==> src/rtl/rf_arb_pkg.sv <==
// ============================================================================
// Module : rf_arb_pkg
// Brief  : Shared types and default widths for the register-file write arbiter.
// Rev    : 1.0 - initial release
// ============================================================================
`default_nettype none

package rf_arb_pkg;

    localparam int c_AW = 5;
    localparam int c_DW = 32;

    typedef struct packed {
        logic            we;
        logic [c_AW-1:0] addr;
        logic [c_DW-1:0] data;
    } wb_req_t;

    typedef struct packed {
        logic [c_AW-1:0] addr;
        logic [c_DW-1:0] data;
        logic            kill;
    } fifo_entry_t;

    function automatic logic [31:0] addr_onehot(input logic [c_AW-1:0] a);
        return 32'd1 << a;
    endfunction

endpackage

`default_nettype wire

==> src/rtl/rf_arb_fifo.sv <==
// ============================================================================
// Module : rf_arb_fifo
// Brief  : Multi-cycle result queue with per-entry kill flags and squash compare.
// Rev    : 1.0 - initial release
// ============================================================================
`default_nettype none

module rf_arb_fifo
    import rf_arb_pkg::*;
#(
    parameter int DEPTH = 2
) (
    input  logic                          clk,
    input  logic                          rst_n,
    input  logic                          i_push,
    input  logic [c_AW-1:0]               i_push_addr,
    input  logic [c_DW-1:0]               i_push_data,
    input  logic                          i_pop,
    input  logic                          i_squash,
    input  logic [c_AW-1:0]               i_squash_addr,
    output logic                          o_full,
    output logic                          o_empty,
    output logic [$clog2(DEPTH):0]        o_count,
    output fifo_entry_t                   o_head,
    output fifo_entry_t [DEPTH-1:0]       o_entry,
    output logic [DEPTH-1:0]              o_occupied
);

    localparam int PW = $clog2(DEPTH);
    localparam logic [PW-1:0] c_PTR_ONE  = PW'(1);
    localparam logic [PW:0]   c_CNT_ONE  = (PW+1)'(1);
    localparam logic [PW:0]   c_CNT_FULL = (PW+1)'(DEPTH);

    logic [c_AW-1:0]  r_addr [DEPTH];
    logic [c_DW-1:0]  r_data [DEPTH];
    logic [DEPTH-1:0] r_kill;
    logic [PW-1:0]    r_rd_ptr;
    logic [PW-1:0]    r_wr_ptr;
    logic [PW:0]      r_count;
    logic [DEPTH-1:0] w_occ;

    // A slot is occupied when its distance from the read pointer is below the count.
    always_comb begin
        logic [PW-1:0] v_off;
        w_occ = '0;
        v_off = '0;
        for (int i = 0; i < DEPTH; i++) begin
            v_off    = PW'(i) - r_rd_ptr;
            w_occ[i] = ({1'b0, v_off} < r_count);
        end
    end

    always_ff @(posedge clk) begin
        if (i_push) begin
            r_addr[r_wr_ptr] <= i_push_addr;
            r_data[r_wr_ptr] <= i_push_data;
        end
    end

    always_ff @(posedge clk or negedge rst_n) begin
        if (!rst_n) begin
            r_kill <= '0;
        end else begin
            for (int i = 0; i < DEPTH; i++) begin
                if (i_push && (r_wr_ptr == PW'(i))) begin
                    r_kill[i] <= 1'b0;
                end else if (i_squash && w_occ[i] && (r_addr[i] == i_squash_addr)) begin
                    r_kill[i] <= 1'b1;
                end
            end
        end
    end

    always_ff @(posedge clk or negedge rst_n) begin
        if (!rst_n) begin
            r_rd_ptr <= '0;
            r_wr_ptr <= '0;
            r_count  <= '0;
        end else begin
            if (i_push) begin
                r_wr_ptr <= r_wr_ptr + c_PTR_ONE;
            end
            if (i_pop) begin
                r_rd_ptr <= r_rd_ptr + c_PTR_ONE;
            end
            case ({i_push, i_pop})
                2'b10:   r_count <= r_count + c_CNT_ONE;
                2'b01:   r_count <= r_count - c_CNT_ONE;
                default: r_count <= r_count;
            endcase
        end
    end

    generate
        for (genvar g = 0; g < DEPTH; g++) begin : g_entry
            assign o_entry[g] = '{addr: r_addr[g], data: r_data[g], kill: r_kill[g]};
        end
    endgenerate

    assign o_head     = '{addr: r_addr[r_rd_ptr], data: r_data[r_rd_ptr], kill: r_kill[r_rd_ptr]};
    assign o_full     = (r_count == c_CNT_FULL);
    assign o_empty    = (r_count == '0);
    assign o_count    = r_count;
    assign o_occupied = w_occ;

endmodule

`default_nettype wire

==> src/rtl/rf_wb_arbiter.sv <==
// ============================================================================
// Module : rf_wb_arbiter
// Brief  : Register-file write-port arbiter between pipeline WB and a queued
//          multi-cycle unit, with squash, pending mask and starvation stall.
// Rev    : 1.0 - initial release
// ============================================================================
`default_nettype none

module rf_wb_arbiter
    import rf_arb_pkg::*;
#(
    parameter int DEPTH        = 2,
    parameter int STARVE_LIMIT = 4,
    parameter int AW           = c_AW,
    parameter int DW           = c_DW
) (
    input  logic                   clk,
    input  logic                   rst_n,
    input  logic                   pipe_we,
    input  logic [AW-1:0]          pipe_waddr,
    input  logic [DW-1:0]          pipe_wdata,
    input  logic                   mc_valid,
    output logic                   mc_ready,
    input  logic [AW-1:0]          mc_waddr,
    input  logic [DW-1:0]          mc_wdata,
    output logic                   rf_we,
    output logic [AW-1:0]          rf_waddr,
    output logic [DW-1:0]          rf_wdata,
    output logic [31:0]            pending_mask,
    output logic                   stall_req,
    output logic [$clog2(DEPTH):0] fifo_count
);

    localparam int c_SW = $clog2(STARVE_LIMIT + 1);
    localparam logic [c_SW-1:0] c_STARVE_MAX = c_SW'(STARVE_LIMIT);
    localparam logic [c_SW-1:0] c_STARVE_ONE = c_SW'(1);

    logic                    r_live;
    logic [c_SW-1:0]         r_starve;
    logic                    w_full;
    logic                    w_empty;
    logic                    w_pipe_ok;
    logic                    w_head_live;
    logic                    w_pop;
    logic                    w_push;
    logic [DEPTH-1:0]        w_occ;
    fifo_entry_t             w_head;
    fifo_entry_t [DEPTH-1:0] w_entry;
    wb_req_t                 w_sel;
    logic [31:0]             w_mask;

    // Holds the write port and the accept handshake off until the first clock after reset.
    always_ff @(posedge clk or negedge rst_n) begin
        if (!rst_n) begin
            r_live <= 1'b0;
        end else begin
            r_live <= 1'b1;
        end
    end

    assign w_pipe_ok   = r_live && pipe_we && (pipe_waddr != '0);
    assign w_head_live = !w_empty && !w_head.kill;
    assign w_pop       = !w_empty && (w_head.kill || !w_pipe_ok);
    assign mc_ready    = r_live && !w_full;

    // r0 results and results overtaken by a same-cycle pipeline write are dropped.
    assign w_push = mc_valid && mc_ready && (mc_waddr != '0)
                 && !(w_pipe_ok && (mc_waddr == pipe_waddr));

    rf_arb_fifo #(
        .DEPTH (DEPTH)
    ) u_fifo (
        .clk           (clk),
        .rst_n         (rst_n),
        .i_push        (w_push),
        .i_push_addr   (mc_waddr),
        .i_push_data   (mc_wdata),
        .i_pop         (w_pop),
        .i_squash      (w_pipe_ok),
        .i_squash_addr (pipe_waddr),
        .o_full        (w_full),
        .o_empty       (w_empty),
        .o_count       (fifo_count),
        .o_head        (w_head),
        .o_entry       (w_entry),
        .o_occupied    (w_occ)
    );

    always_comb begin
        w_sel = '0;
        if (w_pipe_ok) begin
            w_sel = '{we: 1'b1, addr: pipe_waddr, data: pipe_wdata};
        end else if (w_head_live) begin
            w_sel = '{we: 1'b1, addr: w_head.addr, data: w_head.data};
        end
    end

    assign rf_we    = w_sel.we;
    assign rf_waddr = w_sel.addr;
    assign rf_wdata = w_sel.data;

    always_comb begin
        w_mask = '0;
        for (int i = 0; i < DEPTH; i++) begin
            if (w_occ[i] && !w_entry[i].kill) begin
                w_mask = w_mask | addr_onehot(w_entry[i].addr);
            end
        end
    end

    assign pending_mask = w_mask;

    // Counts cycles a live head is held off by the pipeline; saturates at the limit.
    always_ff @(posedge clk or negedge rst_n) begin
        if (!rst_n) begin
            r_starve <= '0;
        end else if (w_empty || w_pop) begin
            r_starve <= '0;
        end else if (w_head_live && (r_starve != c_STARVE_MAX)) begin
            r_starve <= r_starve + c_STARVE_ONE;
        end
    end

    assign stall_req = (r_starve == c_STARVE_MAX);

endmodule

`default_nettype wire
==> config.mk <==
export PLATFORM = ihp-sg13g2
export DESIGN_NAME = rf_wb_arbiter
export DESIGN_NICKNAME = d
export VERILOG_FILES = /design/src/rtl/rf_arb_pkg.sv /design/src/rtl/rf_arb_fifo.sv /design/src/rtl/rf_wb_arbiter.sv
export SDC_FILE = /design/constraint.sdc
export NUM_CORES = 1
export LEC_CHECK = 0
export BUFFER_PORTS_ARGS = -buffer_cell sg13g2_buf_1
export CAP_MARGIN = 20
export CORE_MARGIN = 30
export CORE_UTILIZATION = 35
export CTS_CLUSTER_DIAMETER = 30
export CTS_CLUSTER_SIZE = 8
export DETAILED_ROUTE_END_ITERATION = 16
export PLACE_DENSITY_LB_ADDON = 0.15
export SYNTH_ARGS = -nofsm -noshare
export SYNTH_HDL_FRONTEND = slang
export SYNTH_SLANG_ARGS = --single-unit
==> constraint.sdc <==
create_clock -name clk -period 1.6 [get_ports clk]
set_clock_uncertainty 0.15 [all_clocks]
set_input_delay 0.24 -clock clk [delete_from_list [all_inputs] [get_ports clk]]
set_output_delay 0.24 -clock clk [all_outputs]
set_load 0.005 [all_outputs]
# [Yosys cells after proc, flatten, opt, wreduce, memory -nomap -nowiden]
# Memories as Yosys holds them, arrays and structs flattened.
# Cells that the tools add are included.
# Widths: inputs -> output; s select.
[word_totals] latch_bits=0 wordCells=80 mem_count=2 romBits=0 ff_bits=10 in_bits=78 ram_bits=74
[classes] mul=0 n_mux=15 eq_ne=8 div_mod_pow=0 n_lt_le_gt_ge=3 reduce_logical=34 n_shift=2 bitwise=2 n_addsub=7
[memory_table] name="u_fifo.r_data" depth=2 word_bits=32 read_ports=1 rd_ports_with_merged_regs=0 write_ports=1 line="rf_arb_fifo.sv:35" source="logic [c_DW-1:0] r_data [DEPTH];"
[memory_table] name="u_fifo.r_addr" depth=2 word_bits=5 read_ports=3 rd_ports_with_merged_regs=0 write_ports=1 line="rf_arb_fifo.sv:34" source="logic [c_AW-1:0] r_addr [DEPTH];"
[op_table] cell="$mux 38" n=2
[op_table] cell="$mux 32" n=2
[op_table] cell="$shl 1x5->32 const A" n=2
[op_table] cell="$or 32x32->32" n=1
[op_table] cell="$logic_and 1x1->1" n=18
[op_table] cell="$eq 5x5->1" n=3
[op_table] cell="$reduce_bool 5->1" n=2
[op_table] cell="$mux 1" n=8
[op_table] cell="$reduce_bool 2->1" n=4
[op_table] cell="$logic_not 1->1" n=7
[op_table] cell="$mux 3" n=2
[op_table] cell="$eq 2x2->1 const B" n=2
[op_table] cell="$lt 1x2->1" n=2
[op_table] cell="$pmux 2 s2" n=1
[op_table] cell="$add 3x1->3 const B" n=1
[op_table] cell="$eq 3x3->1 const B" n=1
[op_table] cell="$ne 3x3->1 const B" n=1
[op_table] cell="$add 1x1->1 const B" n=2
[op_table] cell="$add 2x1->2 const B" n=1
[op_table] cell="$eq 2x1->1 const B" n=1
[op_table] cell="$logic_not 2->1" n=1
[op_table] cell="$logic_or 1x1->1" n=2
[op_table] cell="$lt 1x2->1 const B" n=1
[op_table] cell="$sub 1x1->1 const A" n=2
[op_table] cell="2 further kinds" n=2

# [Logic depth before layout (Yosys ltp)]
# Gate-level depths: netlist of run 1.
[depth] depth_word=8 depth_mapped=9 ltp_nobuf=5

# [By module]
# From an unflattened synthesis of run 1, not the netlist that was laid out.
[unflattened] cells_unflattened=478 area_unflattened_um2=9467.5
[modules_own_cells] mod="rf_arb_fifo" cells_per_inst=241 instances=1 area_each_um2=6602.6
[modules_own_cells] mod="rf_wb_arbiter" cells_per_inst=237 instances=1 area_each_um2=2864.9

# [Least setup slack after synthesis of run 1]
# Ideal clock, no wire load.
[synth_timing] path_kind="input -> register" start="input port pipe_waddr[3]" end="memory u_fifo.r_data[0][10]" setup_time_ns=0.122 slack_ns=0.030 cell_stages=9 arrival_ns=1.298 cell_sequence="buf_8 -> nor4_2 -> a221oi_1 -> a221oi_1 -> buf_4 -> nor2b_2 -> buf_8 -> buf_16 -> mux2_1"
[synth_between] elab_chain_len=7 word_cells_on_any_way=8 cone_classes="1 x eq/ne; 2 x mux; 5 x reduce/logical"
[synth_rtl] element="start, declared" line="rf_wb_arbiter.sv:20" source="input logic [AW-1:0] pipe_waddr,"
[synth_rtl] element="$reduce_bool 5->1" line="rf_wb_arbiter.sv:61" source="assign w_pipe_ok = r_live && pipe_we && (pipe_waddr != '0);"
[synth_rtl] element="$logic_and 1x1->1" line="rf_wb_arbiter.sv:61"
[synth_rtl] element="$logic_and 1x1->1 *" line="rf_wb_arbiter.sv:68" source="&& !(w_pipe_ok && (mc_waddr == pipe_waddr));"
[synth_rtl] element="$logic_not 1->1 *" line="rf_wb_arbiter.sv:68"
[synth_rtl] element="$logic_and 1x1->1 *" line="rf_wb_arbiter.sv:68"
[synth_rtl] element="$mux 1 *" line="rf_arb_fifo.sv:54" source="if (i_push) begin"
[synth_rtl] element="$mux 1 (not written as such) *" line="rf_arb_fifo.sv:56" source="r_data[r_wr_ptr] <= i_push_data;"
[synth_rtl] element="end, declared" line="rf_arb_fifo.sv:35"
# Mark *: on every way between the ends. The rest lies on a longest branch, timed or not.

# [Worst setup path after layout of run 1]
[layout_timing] start="register u_fifo.r_rd_ptr" end="output port rf_waddr[0]"
[layout_between] elab_chain_len=6 word_cells_on_any_way=7 cone_classes="4 x mux; 2 x reduce/logical; 1 x memory"
[layout_rtl] element="start, declared" line="rf_arb_fifo.sv:37" source="logic [PW-1:0] r_rd_ptr;"
[layout_rtl] element="start signal, assigned" line="rf_arb_fifo.sv:84" source="r_rd_ptr <= r_rd_ptr + c_PTR_ONE;"
[layout_rtl] element="$mux 1 (not written as such) (2 in a row)" line="rf_arb_fifo.sv:100" source="assign o_head = '{addr: r_addr[r_rd_ptr], data: r_data[r_rd_ptr], kill: r_kill[r_rd_ptr]};"
[layout_rtl] element="$logic_not 1->1" line="rf_wb_arbiter.sv:62" source="assign w_head_live = !w_empty && !w_head.kill;"
[layout_rtl] element="$logic_and 1x1->1" line="rf_wb_arbiter.sv:62"
[layout_rtl] element="$mux 38 *" line="rf_wb_arbiter.sv:93" source="end else if (w_head_live) begin"
[layout_rtl] element="$mux 38 *" line="rf_wb_arbiter.sv:91" source="if (w_pipe_ok) begin"
[layout_rtl] element="end, declared" line="rf_wb_arbiter.sv:27" source="output logic [AW-1:0] rf_waddr,"
# Mark *: on every way between the ends. The rest lies on a longest branch, timed or not. The select of a mux whose other input is x is not followed.

==> reports/results.ini, run 1 <==
[worst_setup_path]
required_ns=1.21
cp-start-kind=flop
cp-end-kind=output pin
crit_fanout=7
cp.arrival_ns=1.31
criticalPathCategory=reg -> out

[cts]
cts_tree=done
cts_max_level=4
clock_latency_ns=0.29
cts.path.max_buffers=2
cts_buffers=17
cts_sinks=84
clk_pin_slew_worst_paths_ns=0.03
clockRootBuffer=buf_8

[sta]
min_period_over_period_pct=106
tightest_slew_ns=0.250
drv_fanout=1
grt_setup_unrepaired=yes
slew-limit-headroom_pct=90.0
fin_crit_ns=1.70
finalMaxSlewViolations=0
fmax_ghz=0.589
hold_viol_final=0
finalWorstSetupSlack_ns=-0.0983
finalSetupViolCount=66
tns_ns=-4.12

[die]
pin_count=152
start_util_pct=35.4
nWellTaps=0
chipWidth_um=220
die_y_um=220
fp.coreArea_um2=25300
dieArea_um2=48400
rows=42

[detailed_routing]
vias_per_cell=5.33
dr.pass1.iters=4
vias=4298
wl_metal2_mm=11.6
drt-initial-drc-count=240
postRouteAntennaNets=0
wl_metal3_mm=10.1
wl_per_cell_um=27.7
routed_wl_mm=22.4
wl_metal4_um=576
drc=0

[logic_synthesis]
yosysWarnings=1
synth_ff_type=dfrbpq_1
syn_area_per_cell_um2=18.5
synth_cells=484
ys_ff_latch=84
synth.cell_area_um2=8950
yosysUniqueCellTypes=33
ys_seq_area_share_pct=46.0

[outcome]
status=complete, but fails checks
violations=max-fanout violations, negative setup slack

[power_and_ir_drop]
peakVddDrop_mv=32.1
power_frac_comb_pct=29.3
power_density_nw_per_um2=765
swShare_pct=23.1
power_switching_uw=2230
power.leakage_uw=0.888
p_int_uw=7400
clkPwrFrac_pct=22.9
p_seq_share_pct=47.8

[global_routing]
grt_max_degree=17
antenna_found_initial=0
grtUsagemetal4_pct=0.154
grt-busiest-layer=Metal2
first_global_vias=4624
grt_usage_pct=6.17
grt_util_metal2_pct=15.1
use_metal3_pct=9.98
grt_first_pass_wirelength_mm=33.4
overflow=0

[placed_design]
place_inst=728
routabilityCongestion=0.591
dp_hpwl_mm=18.2
placedInstanceArea_um2=10700
io_buffer_count=151

[finish]
syn2layout_area_growth_pct=40.5
fin_area_um2=12600
utilization_pct=49.7
drive_gt1_share_pct=19.6
layout.cells.non_filler=806
antenna_cells=0
final_nets=874

[hold_path]
hold_class=in -> reg

[run]
max_cap_violations=0

==> critical path, cell delays in order, from the launching register on <==
cell and delay [ns]:
dfrbpq_2 0.20, mux2_1 0.17, or2_1 0.14, nor2_2 0.11, buf_8 0.13, buf_16 0.09, a22oi_1 0.05, inv_1 0.04
buf_2 0.08
==> repair_timing <==
action,CTS,global route
hold buffers,27,0
hold endpoints to repair,46,0
gates resized for setup,107,20
setup buffers,17,5
setup endpoints to repair,69,70
pin swaps,35,27
==> synthesized netlist by cell type (2+ instances only) <==
cell / instances / share of area [%]
a21oi_1: 7 / 0.71
a221oi_1: 2 / 0.32
a22oi_1: 38 / 4.6
and2_1: 6 / 0.61
buf_1: 28 / 2.3
buf_16: 4 / 2.0
buf_2: 2 / 0.20
buf_8: 8 / 2.1
dfrbpq_1: 84 / 46
inv_1: 46 / 2.8
mux2_1: 108 / 22
mux2_2: 3 / 0.67
nand2_1: 36 / 2.9
nand2b_1: 9 / 0.91
nand3_1: 7 / 0.71
nand4_1: 2 / 0.24
nor2_1: 10 / 0.81
nor2b_1: 9 / 0.91
nor3_1: 6 / 0.61
nor4_1: 5 / 0.61
o21ai_1: 33 / 3.3
or2_1: 3 / 0.30
xnor2_1: 8 / 1.3
xor2_1: 11 / 1.8
==> cell families (layout without fill, tap and decap cells) <==
kind of cell	Yosys count	count (layout)	share of synthesized area, %
AND/OR/NAND/NOR	100	100	9.73
other	1	75	0.0811
multiplexers	111	111	22.6
buffers and inverters	89	337	9.57
flip-flops	84	84	46.0
XOR/XNOR	19	19	3.08
AO/OA/AOI/OAI	80	80	8.99
==> per-stage QoR <==
step | total power [uW] | worst slack (ns) | hold WS [ns]
after floorplan | 6390 | 0.0303 | 0.125
after global placement | 7090 | -0.151 | 0.137
after detailed placement | 7120 | -0.189 | 0.144
after CTS | 9660 | -0.113 | 0.000343
after global routing | 10100 | -0.202 | 0.00349
final | 9630 | -0.0983 | 0.00649
==> final timing paths <==
check                      slack [ns]  cells past startpoint              start              endpoint
setup / recovery                 -0.1                      8    u_fifo.r_rd_ptr           rf_waddr[0]
hold / removal                  0.006                      2       mc_wdata[23]  u_fifo.r_data[1][23]
setup reg to reg                 0.11                      7  u_fifo.o_count[0]  u_fifo.r_data[0][31]
hold reg to reg                  0.15                      1        r_starve[0]           r_starve[0]
max in group asynchronous        0.99                      2              rst_n       u_fifo.r_wr_ptr
min in group asynchronous        0.03                      1              rst_n           r_starve[2]
==> cells in the final DEF, fill, tap and decap left out, types with 21 or more instances in the layout <==
cell type      netlist  routed
buf_8                8      21
inv_1               46      57
dlygate4sd3_1        0      27
o21ai_1             33      33
a22oi_1             38      38
dfrbpq_1            84      81
tiehi                1      75
buf_1               28     127
nand2_1             36      29
mux2_1             108     108
buf_2                2      77
==> area by class of cell <==
class | instances | area (um2)
flip-flops and latches | 84 | 4120
fillers | 1472 | 12700
repair buffers | 262 | 2790
clock buffers | 17 | 749
inverters | 46 | 252
multi-input cells | 310 | 4060
tie cells | 75 | 544
clock inverters | 12 | 65.3
==> power by group through the flow <==
stage                     clock network [uW]  logic (uW)  registers [uW]
after global routing                    2320        3080            4700
after detailed placement                   0        2490            4640
after CTS                               2250        2790            4620
final                                   2200        2820            4600
after global placement                     0        2470            4620
after floorplan                            0        2010            4380
==> registers in the layout (all words and copies together) (netlist names) <==
signal and count:
u_fifo.r_data 64, r_starve 3, r_live 1, u_fifo.r_kill 2
u_fifo.r_wr_ptr 1, u_fifo.r_rd_ptr 1, u_fifo.o_count 2, u_fifo.r_addr 10
==> metal layers <==
metal   share of wire [%]  vias to the layer above
Metal1                  -                     2286
Metal2                 52                     1928
Metal3                 45                       84
Metal4                2.6                        0
Metal5                  0                        -
Power figures use the tool's default switching activity.
==> run 2, diff against run 1 <==
- CTS_CLUSTER_SIZE: 8 -> 7
- TNS_END_PERCENT: unset -> 30
==> run 2 against run 1 <==
Compared with the run above:
- sequential power hardly changed
- critical endpoint is now rf_waddr[1]
- clock-buffer cell count is the same
- highest routed layer unchanged
- hold slack better by 0.00069 ns
- via count decreased by 0.47%
- global-route usage barely moved
- flip-flop and latch count unchanged
- largest power group unchanged
- first-iteration DRC count is the same
- cell count down 0.62%
- sequential share of layout area rose by 0.17 points
- final area decreased by 0.50%
- maximum frequency is 0.57% higher
- the run still ends with max-fanout violations, negative setup slack unresolved
==> reports/results.ini, run 2 (synthesis results as in run 1) <==
[cts]
cts_max_level=4  ; unchanged
cts.path.max_buffers=2  ; unchanged
clock_latency_ns=0.29  ; about the same
cts_tree=done  ; unchanged
clk_pin_slew_worst_paths_ns=0.03  ; about the same
cts_sinks=84  ; unchanged
clockRootBuffer=buf_8  ; unchanged
cts_buffers=17  ; unchanged

[worst_setup_path]
slowest_stage=dfrbpq_2  ; unchanged
rr_worst_depth=7  ; unchanged
cp-end-kind=output pin  ; unchanged
cp.arrival_ns=1.30  ; was 1.31 ns
required_ns=1.21  ; about the same
criticalPathCategory=reg -> out  ; unchanged
crit_fanout=7  ; unchanged
path_cells=mux2_1 > or2_1 > nor2_2 > buf_8 > buf_16 > a22oi_1 > inv_1 > buf_2  ; unchanged
critical-path-max-stage-delay_ns=0.20  ; about the same
cp-start-kind=flop  ; unchanged

[global_routing]
grtUsagemetal4_pct=0.109  ; was 0.154%
overflow=0  ; unchanged
grt_usage_pct=6.17  ; about the same
grt_first_pass_wirelength_mm=33.4  ; about the same
grt_util_metal2_pct=15.1  ; about the same
use_metal3_pct=9.96  ; was 9.98%
first_global_vias=4607  ; was 4624
grt_max_degree=17  ; unchanged
antenna_found_initial=0  ; unchanged
grt-busiest-layer=Metal2  ; unchanged

[run]
max_cap_violations=0  ; unchanged

[die]
chipWidth_um=220  ; unchanged
nWellTaps=0  ; unchanged
rows=42  ; unchanged
die_y_um=220  ; unchanged
dieArea_um2=48400  ; unchanged
fp.coreArea_um2=25300  ; unchanged
start_util_pct=35.4  ; unchanged
pin_count=152  ; unchanged

[sta]
finalMaxSlewViolations=0  ; unchanged
fmax_ghz=0.592  ; was 0.589 GHz
fin_crit_ns=1.69  ; was 1.70 ns
finalSetupViolCount=62  ; was 66
grt_setup_unrepaired=yes  ; unchanged
finalWorstSetupSlack_ns=-0.0887  ; was -0.0983 ns
hold_viol_final=0  ; unchanged
drv_fanout=1  ; unchanged
min_period_over_period_pct=106  ; about the same
tightest_slew_ns=0.248  ; was 0.250 ns
slew-limit-headroom_pct=90.1  ; was 90.0%

[finish]
layout_commonest_cell=buf_1  ; unchanged
layout.cells.non_filler=801  ; was 806
antenna_cells=0  ; unchanged
drive_gt1_share_pct=19.1  ; was 19.6%
syn2layout_area_growth_pct=39.8  ; was 40.5%
top_regs=u_fifo.r_data x64, u_fifo.r_addr x10, r_starve x3  ; unchanged
final_nets=869  ; was 874
largest_reg_flops=64  ; unchanged
top_register=u_fifo.r_data  ; unchanged
final_cell_mix=buf_1, mux2_1, dfrbpq_1  ; unchanged

[placed_design]
place_inst=728  ; unchanged
routabilityCongestion=0.591  ; unchanged
dp_hpwl_mm=18.2  ; unchanged
io_buffer_count=151  ; unchanged

[detailed_routing]
wl_metal2_mm=11.9  ; was 11.6 mm
vias=4278  ; was 4298
dr.pass1.iters=4  ; unchanged
wl_per_cell_um=27.9  ; was 27.7 um
postRouteAntennaNets=0  ; unchanged
vias_per_cell=5.34  ; was 5.33
routed_wl_mm=22.3  ; was 22.4 mm
wl_metal4_um=319  ; was 576 um
drt-initial-drc-count=240  ; unchanged
wl_metal3_mm=10.1  ; about the same
drc=0  ; unchanged

[power_and_ir_drop]
power_density_nw_per_um2=767  ; was 765 nW/um2
p_total_uw=9600  ; was 9630 uW
power_frac_comb_pct=29.1  ; was 29.3%
clkPwrFrac_pct=23.0  ; was 22.9%
swShare_pct=23.1  ; about the same
power.leakage_uw=0.890  ; was 0.888 uW
power_switching_uw=2220  ; was 2230 uW
peakVddDrop_mv=32.1  ; about the same
p_int_uw=7370  ; was 7400 uW
p_seq_share_pct=47.9  ; was 47.8%

[hold_path]
hold_depth=2  ; unchanged
hold_class=in -> reg  ; unchanged

[outcome]
status=complete, but fails checks  ; unchanged
violations=max-fanout violations, negative setup slack  ; unchanged

-- run 2: changes by cell type in the layout (fill, tap and decap cells not counted) --
cell	previous run	this run
inv_1	57	58
inv_2	1	0
buf_1	127	125
and3_1	0	1
buf_4	8	7
and3_2	1	0
buf_2	77	76
buf_8	21	20
-- run 2: through the flow --
step / utilization, % / setup TNS, ns / hold slack (ns) / worst slack (ns) / cell area (um2)
global placement: 42.3 / -7.37 / 0.137 / -0.151 / 10700
finish: 49.5 / -3.30 / 0.00719 / -0.0887 / 12500
floorplan: - / 0 / 0.125 / 0.0303 / 9490
global route: 49.5 / -10.06 / 0.00349 / -0.195 / 12500
CTS: 49.1 / -4.81 / 0.000343 / -0.115 / 12400
detailed placement: 42.3 / -11.04 / 0.144 / -0.189 / 10700
-- run 2: path summary, 6_finish.rpt --
path                                        start                   end  slack, ns
min in group asynchronous                   rst_n           r_starve[2]       0.03
max in group asynchronous                   rst_n       u_fifo.r_wr_ptr       1.00
worst min-delay path                 mc_wdata[23]  u_fifo.r_data[1][23]      0.007
worst min register to register        r_starve[0]           r_starve[0]       0.15
worst max-delay path              u_fifo.r_rd_ptr           rf_waddr[1]      -0.09
worst max register to register  u_fifo.o_count[0]  u_fifo.r_data[0][31]       0.08
-- run 2: worst max-delay path: cells and delay by family (launching register included) --
kind | cells | cell delay, ns
flip-flops | 1 | 0.20
buffers and inverters | 4 | 0.34
multiplexers | 1 | 0.17
AND/OR/NAND/NOR | 2 | 0.24
AO/OA/AOI/OAI | 1 | 0.05
-- run 2: what timing repair did --
action                     4_1_cts  5_1_grt
setup buffers                   15        2
gates resized for setup         99       21
pin swaps                       26       25
hold buffers                    27        0
setup endpoints to repair       69       69
hold endpoints to repair        46        0
-- run 2: power groups by stage --
stage / combinational (uW) / clock, uW / sequential [uW]
after floorplan: 2010 / 0 / 4380
after global placement: 2470 / 0 / 4620
after detailed placement: 2490 / 0 / 4640
after CTS: 2770 / 2250 / 4620
after global routing: 3050 / 2320 / 4700
final: 2790 / 2200 / 4600
-- run 2: layer usage --
layer / part of all wire (%) / vias up
Metal5: 0 / -
Metal4: 1.4 / 0
Metal1: - / 2276
Metal2: 53 / 1926
Metal3: 45 / 76
-- run 2: final cells by class --
class                      instances  area [um2]
tie                               75         544
fill                            1479       12800
clock inverter                    12        65.3
inverter                          46         250
clock buffer                      17         749
sequential                        84        4120
multi-input combinational        310        4060
timing repair buffer             257        2720
==> run 3, diff against run 2 <==
- BUFFER_PORTS_ARGS: -buffer_cell sg13g2_buf_1 -> unset
- DONT_BUFFER_PORTS: unset -> 1
==> run 3 against run 2 <==
Compared with the run above:
- maximum frequency is 1.7% higher
- the flow still finishes with violations (max-fanout violations, negative setup slack)
- die area stayed put
- largest power group unchanged
- non-clock buffer count is 153 lower
==> reports/results.ini, run 3 (synthesis results as in run 1) <==
[outcome]
status=complete, but fails checks  ; unchanged
violations=max-fanout violations, negative setup slack  ; unchanged

[power_and_ir_drop]
power_frac_comb_pct=27.3  ; was 29.1%
peakVddDrop_mv=6.84  ; was 32.1 mV
p_int_uw=7200  ; was 7370 uW
power.leakage_uw=0.954  ; was 0.890 uW
clkPwrFrac_pct=23.5  ; was 23.0%
p_seq_share_pct=49.2  ; was 47.9%
swShare_pct=23.3  ; was 23.1%
power_density_nw_per_um2=826  ; was 767 nW/um2
power_switching_uw=2190  ; was 2220 uW

[placed_design]
routabilityCongestion=0.586  ; was 0.591
io_buffer_count=0  ; was 151
dp_hpwl_mm=17.5  ; was 18.2 mm

[sta]
fmax_ghz=0.602  ; was 0.592 GHz
whs_ns=0.0650  ; was 0.00719 ns
finalWorstSetupSlack_ns=-0.0599  ; was -0.0887 ns
tns_ns=-1.28  ; was -3.30 ns
min_period_over_period_pct=104  ; was 106%
finalMaxSlewViolations=0  ; unchanged
hold_viol_final=0  ; unchanged
finalSetupViolCount=38  ; was 62
tightest_slew_ns=0.247  ; was 0.248 ns
slew-limit-headroom_pct=90.2  ; was 90.1%
drv_fanout=1  ; unchanged
grt_setup_unrepaired=yes  ; unchanged
fin_crit_ns=1.66  ; was 1.69 ns

[finish]
top_register=u_fifo.r_data  ; unchanged
final_cell_mix=mux2_1, dfrbpq_1, tiehi  ; was buf_1, mux2_1, dfrbpq_1
seqCellArea_um2=4120  ; about the same
antenna_cells=0  ; unchanged
nFillCells=1505  ; was 1479
final_nets=716  ; was 869
top_regs=u_fifo.r_data x64, u_fifo.r_addr x10, r_starve x3  ; unchanged
layout_commonest_cell=mux2_1  ; was buf_1
largest_reg_flops=64  ; unchanged
multi_input_area_um2=4100  ; was 4060 um2
syn2layout_area_growth_pct=26.9  ; was 39.8%
drive_gt1_share_pct=15.1  ; was 19.1%

[detailed_routing]
wl_per_cell_um=34.3  ; was 27.9 um
vias_per_cell=5.80  ; was 5.34
dr.pass1.iters=4  ; unchanged
drc=0  ; unchanged
routed_wl_mm=22.3  ; about the same
vias=3760  ; was 4278
drt-initial-drc-count=221  ; was 240
wl_metal2_mm=11.7  ; was 11.9 mm
wl_metal4_um=558  ; was 319 um
postRouteAntennaNets=0  ; unchanged
wl_metal3_mm=10.0  ; was 10.1 mm

[worst_setup_path]
criticalPathCategory=reg -> out  ; unchanged
cp-end-kind=output pin  ; unchanged
cp-start-kind=flop  ; unchanged
cp-startpoint=u_fifo.r_rd_ptr  ; unchanged
critPathBufInv=4  ; unchanged
slowest_stage=dfrbpq_2  ; unchanged
critical-path-max-stage-delay_ns=0.21  ; was 0.20 ns
cp.arrival_ns=1.27  ; was 1.30 ns
crit_fanout=8  ; was 7
crit-reg2reg-launch=u_fifo.o_count[1]  ; was u_fifo.o_count[0]
cpMostUsedCell=buf_16
required_ns=1.21  ; about the same
cp_top_family=buffers and inverters  ; unchanged
path_cells=mux2_1 > or2_1 > nor2_2 > buf_8 > buf_16 > buf_16 > a22oi_1 > inv_1  ; was mux2_1 > or2_1 > nor2_2 > buf_8 > buf_16 > a22oi_1 > inv_1 > buf_2

[die]
start_util_pct=35.4  ; unchanged
die_y_um=220  ; unchanged
pin_count=152  ; unchanged
fp.coreArea_um2=25300  ; unchanged
dieArea_um2=48400  ; unchanged
chipWidth_um=220  ; unchanged
nWellTaps=0  ; unchanged
rows=42  ; unchanged

[cts]
cts_sinks=84  ; unchanged
cts.path.max_buffers=2  ; unchanged
clock_latency_ns=0.30  ; was 0.29 ns
clk_pin_slew_worst_paths_ns=0.03  ; about the same
cts_tree=done  ; unchanged
clockRootBuffer=buf_8  ; unchanged
cts_buffers=17  ; unchanged
cts_max_level=4  ; unchanged

[global_routing]
grt_first_pass_wirelength_mm=32.1  ; was 33.4 mm
grt_max_degree=17  ; unchanged
grt_usage_pct=6.14  ; was 6.17%
overflow=0  ; unchanged
first_global_vias=3997  ; was 4607
antenna_found_initial=0  ; unchanged

[hold_path]
hp-start=pipe_waddr[4]  ; was mc_wdata[23]
hold_class=in -> reg  ; unchanged

[run]
max_cap_violations=0  ; unchanged

run 3: layout make-up:
type	count	area share, %
Sequential cell	84	36.3
Multi-Input combinational cell	310	36.1
Timing Repair Buffer	104	13.5
Clock buffer	17	6.60
Tie cell	75	4.79
Inverter	46	2.24
Clock inverter	12	0.575
run 3: worst register-to-register path, delay by kind of cell (launching register included):
kind                   cells  stage delay [ns]
buffers and inverters      3             0.37
AND/OR/NAND/NOR            3             0.30
flip-flops                 1             0.22
AO/OA/AOI/OAI              1             0.15
multiplexers               1             0.13
run 3: worst paths after layout:
kind	cells after the start	slack (ns)	end
setup / recovery	8	-0.06	rf_wdata[23]
hold / removal	4	0.07	u_fifo.r_kill[0]
setup reg to reg	8	0.17	u_fifo.r_addr[0][0]
hold reg to reg	1	0.15	r_starve[0]
max in group asynchronous	2	0.61	u_fifo.o_count[1]
min in group asynchronous	1	0.37	u_fifo.r_kill[1]
run 3: power by group through the flow:
stage / Clock (uW) / Sequential [uW] / Combinational (uW)
final: 2210 / 4610 / 2560
after global routing: 2350 / 4710 / 2790
after CTS: 2260 / 4630 / 2520
after detailed placement: 0 / 4640 / 2280
after global placement: 0 / 4600 / 2280
after floorplan: 0 / 4380 / 2010
run 3: layer usage:
layer,global-route usage [%],part of all wire (%)
Metal5,0,0
Metal3,9.96,45
Metal2,14.7,53
Metal4,0.398,2.5
run 3: repair_timing:
action,CTS,global route
pin swaps,36,25
setup endpoints to repair,69,69
hold endpoints to repair,86,0
gates resized for setup,52,14
hold buffers,42,0
setup buffers,8,5
run 3: per-stage QoR:
stage / cells / cell area, um2 / utilization [%] / total power (uW) / setup slack, ns
2_1_floorplan: 558 / 9490 / - / 6390 / 0.0303
3_3_place_gp: 563 / 9430 / 37.3 / 6880 / 0.00678
3_5_place_dp: 563 / 9430 / 37.3 / 6920 / -0.00333
4_1_cts: 642 / 11200 / 44.4 / 9400 / -0.103
5_1_grt: 648 / 11400 / 44.9 / 9850 / -0.144
6_report: 648 / 11400 / 44.9 / 9380 / -0.0599
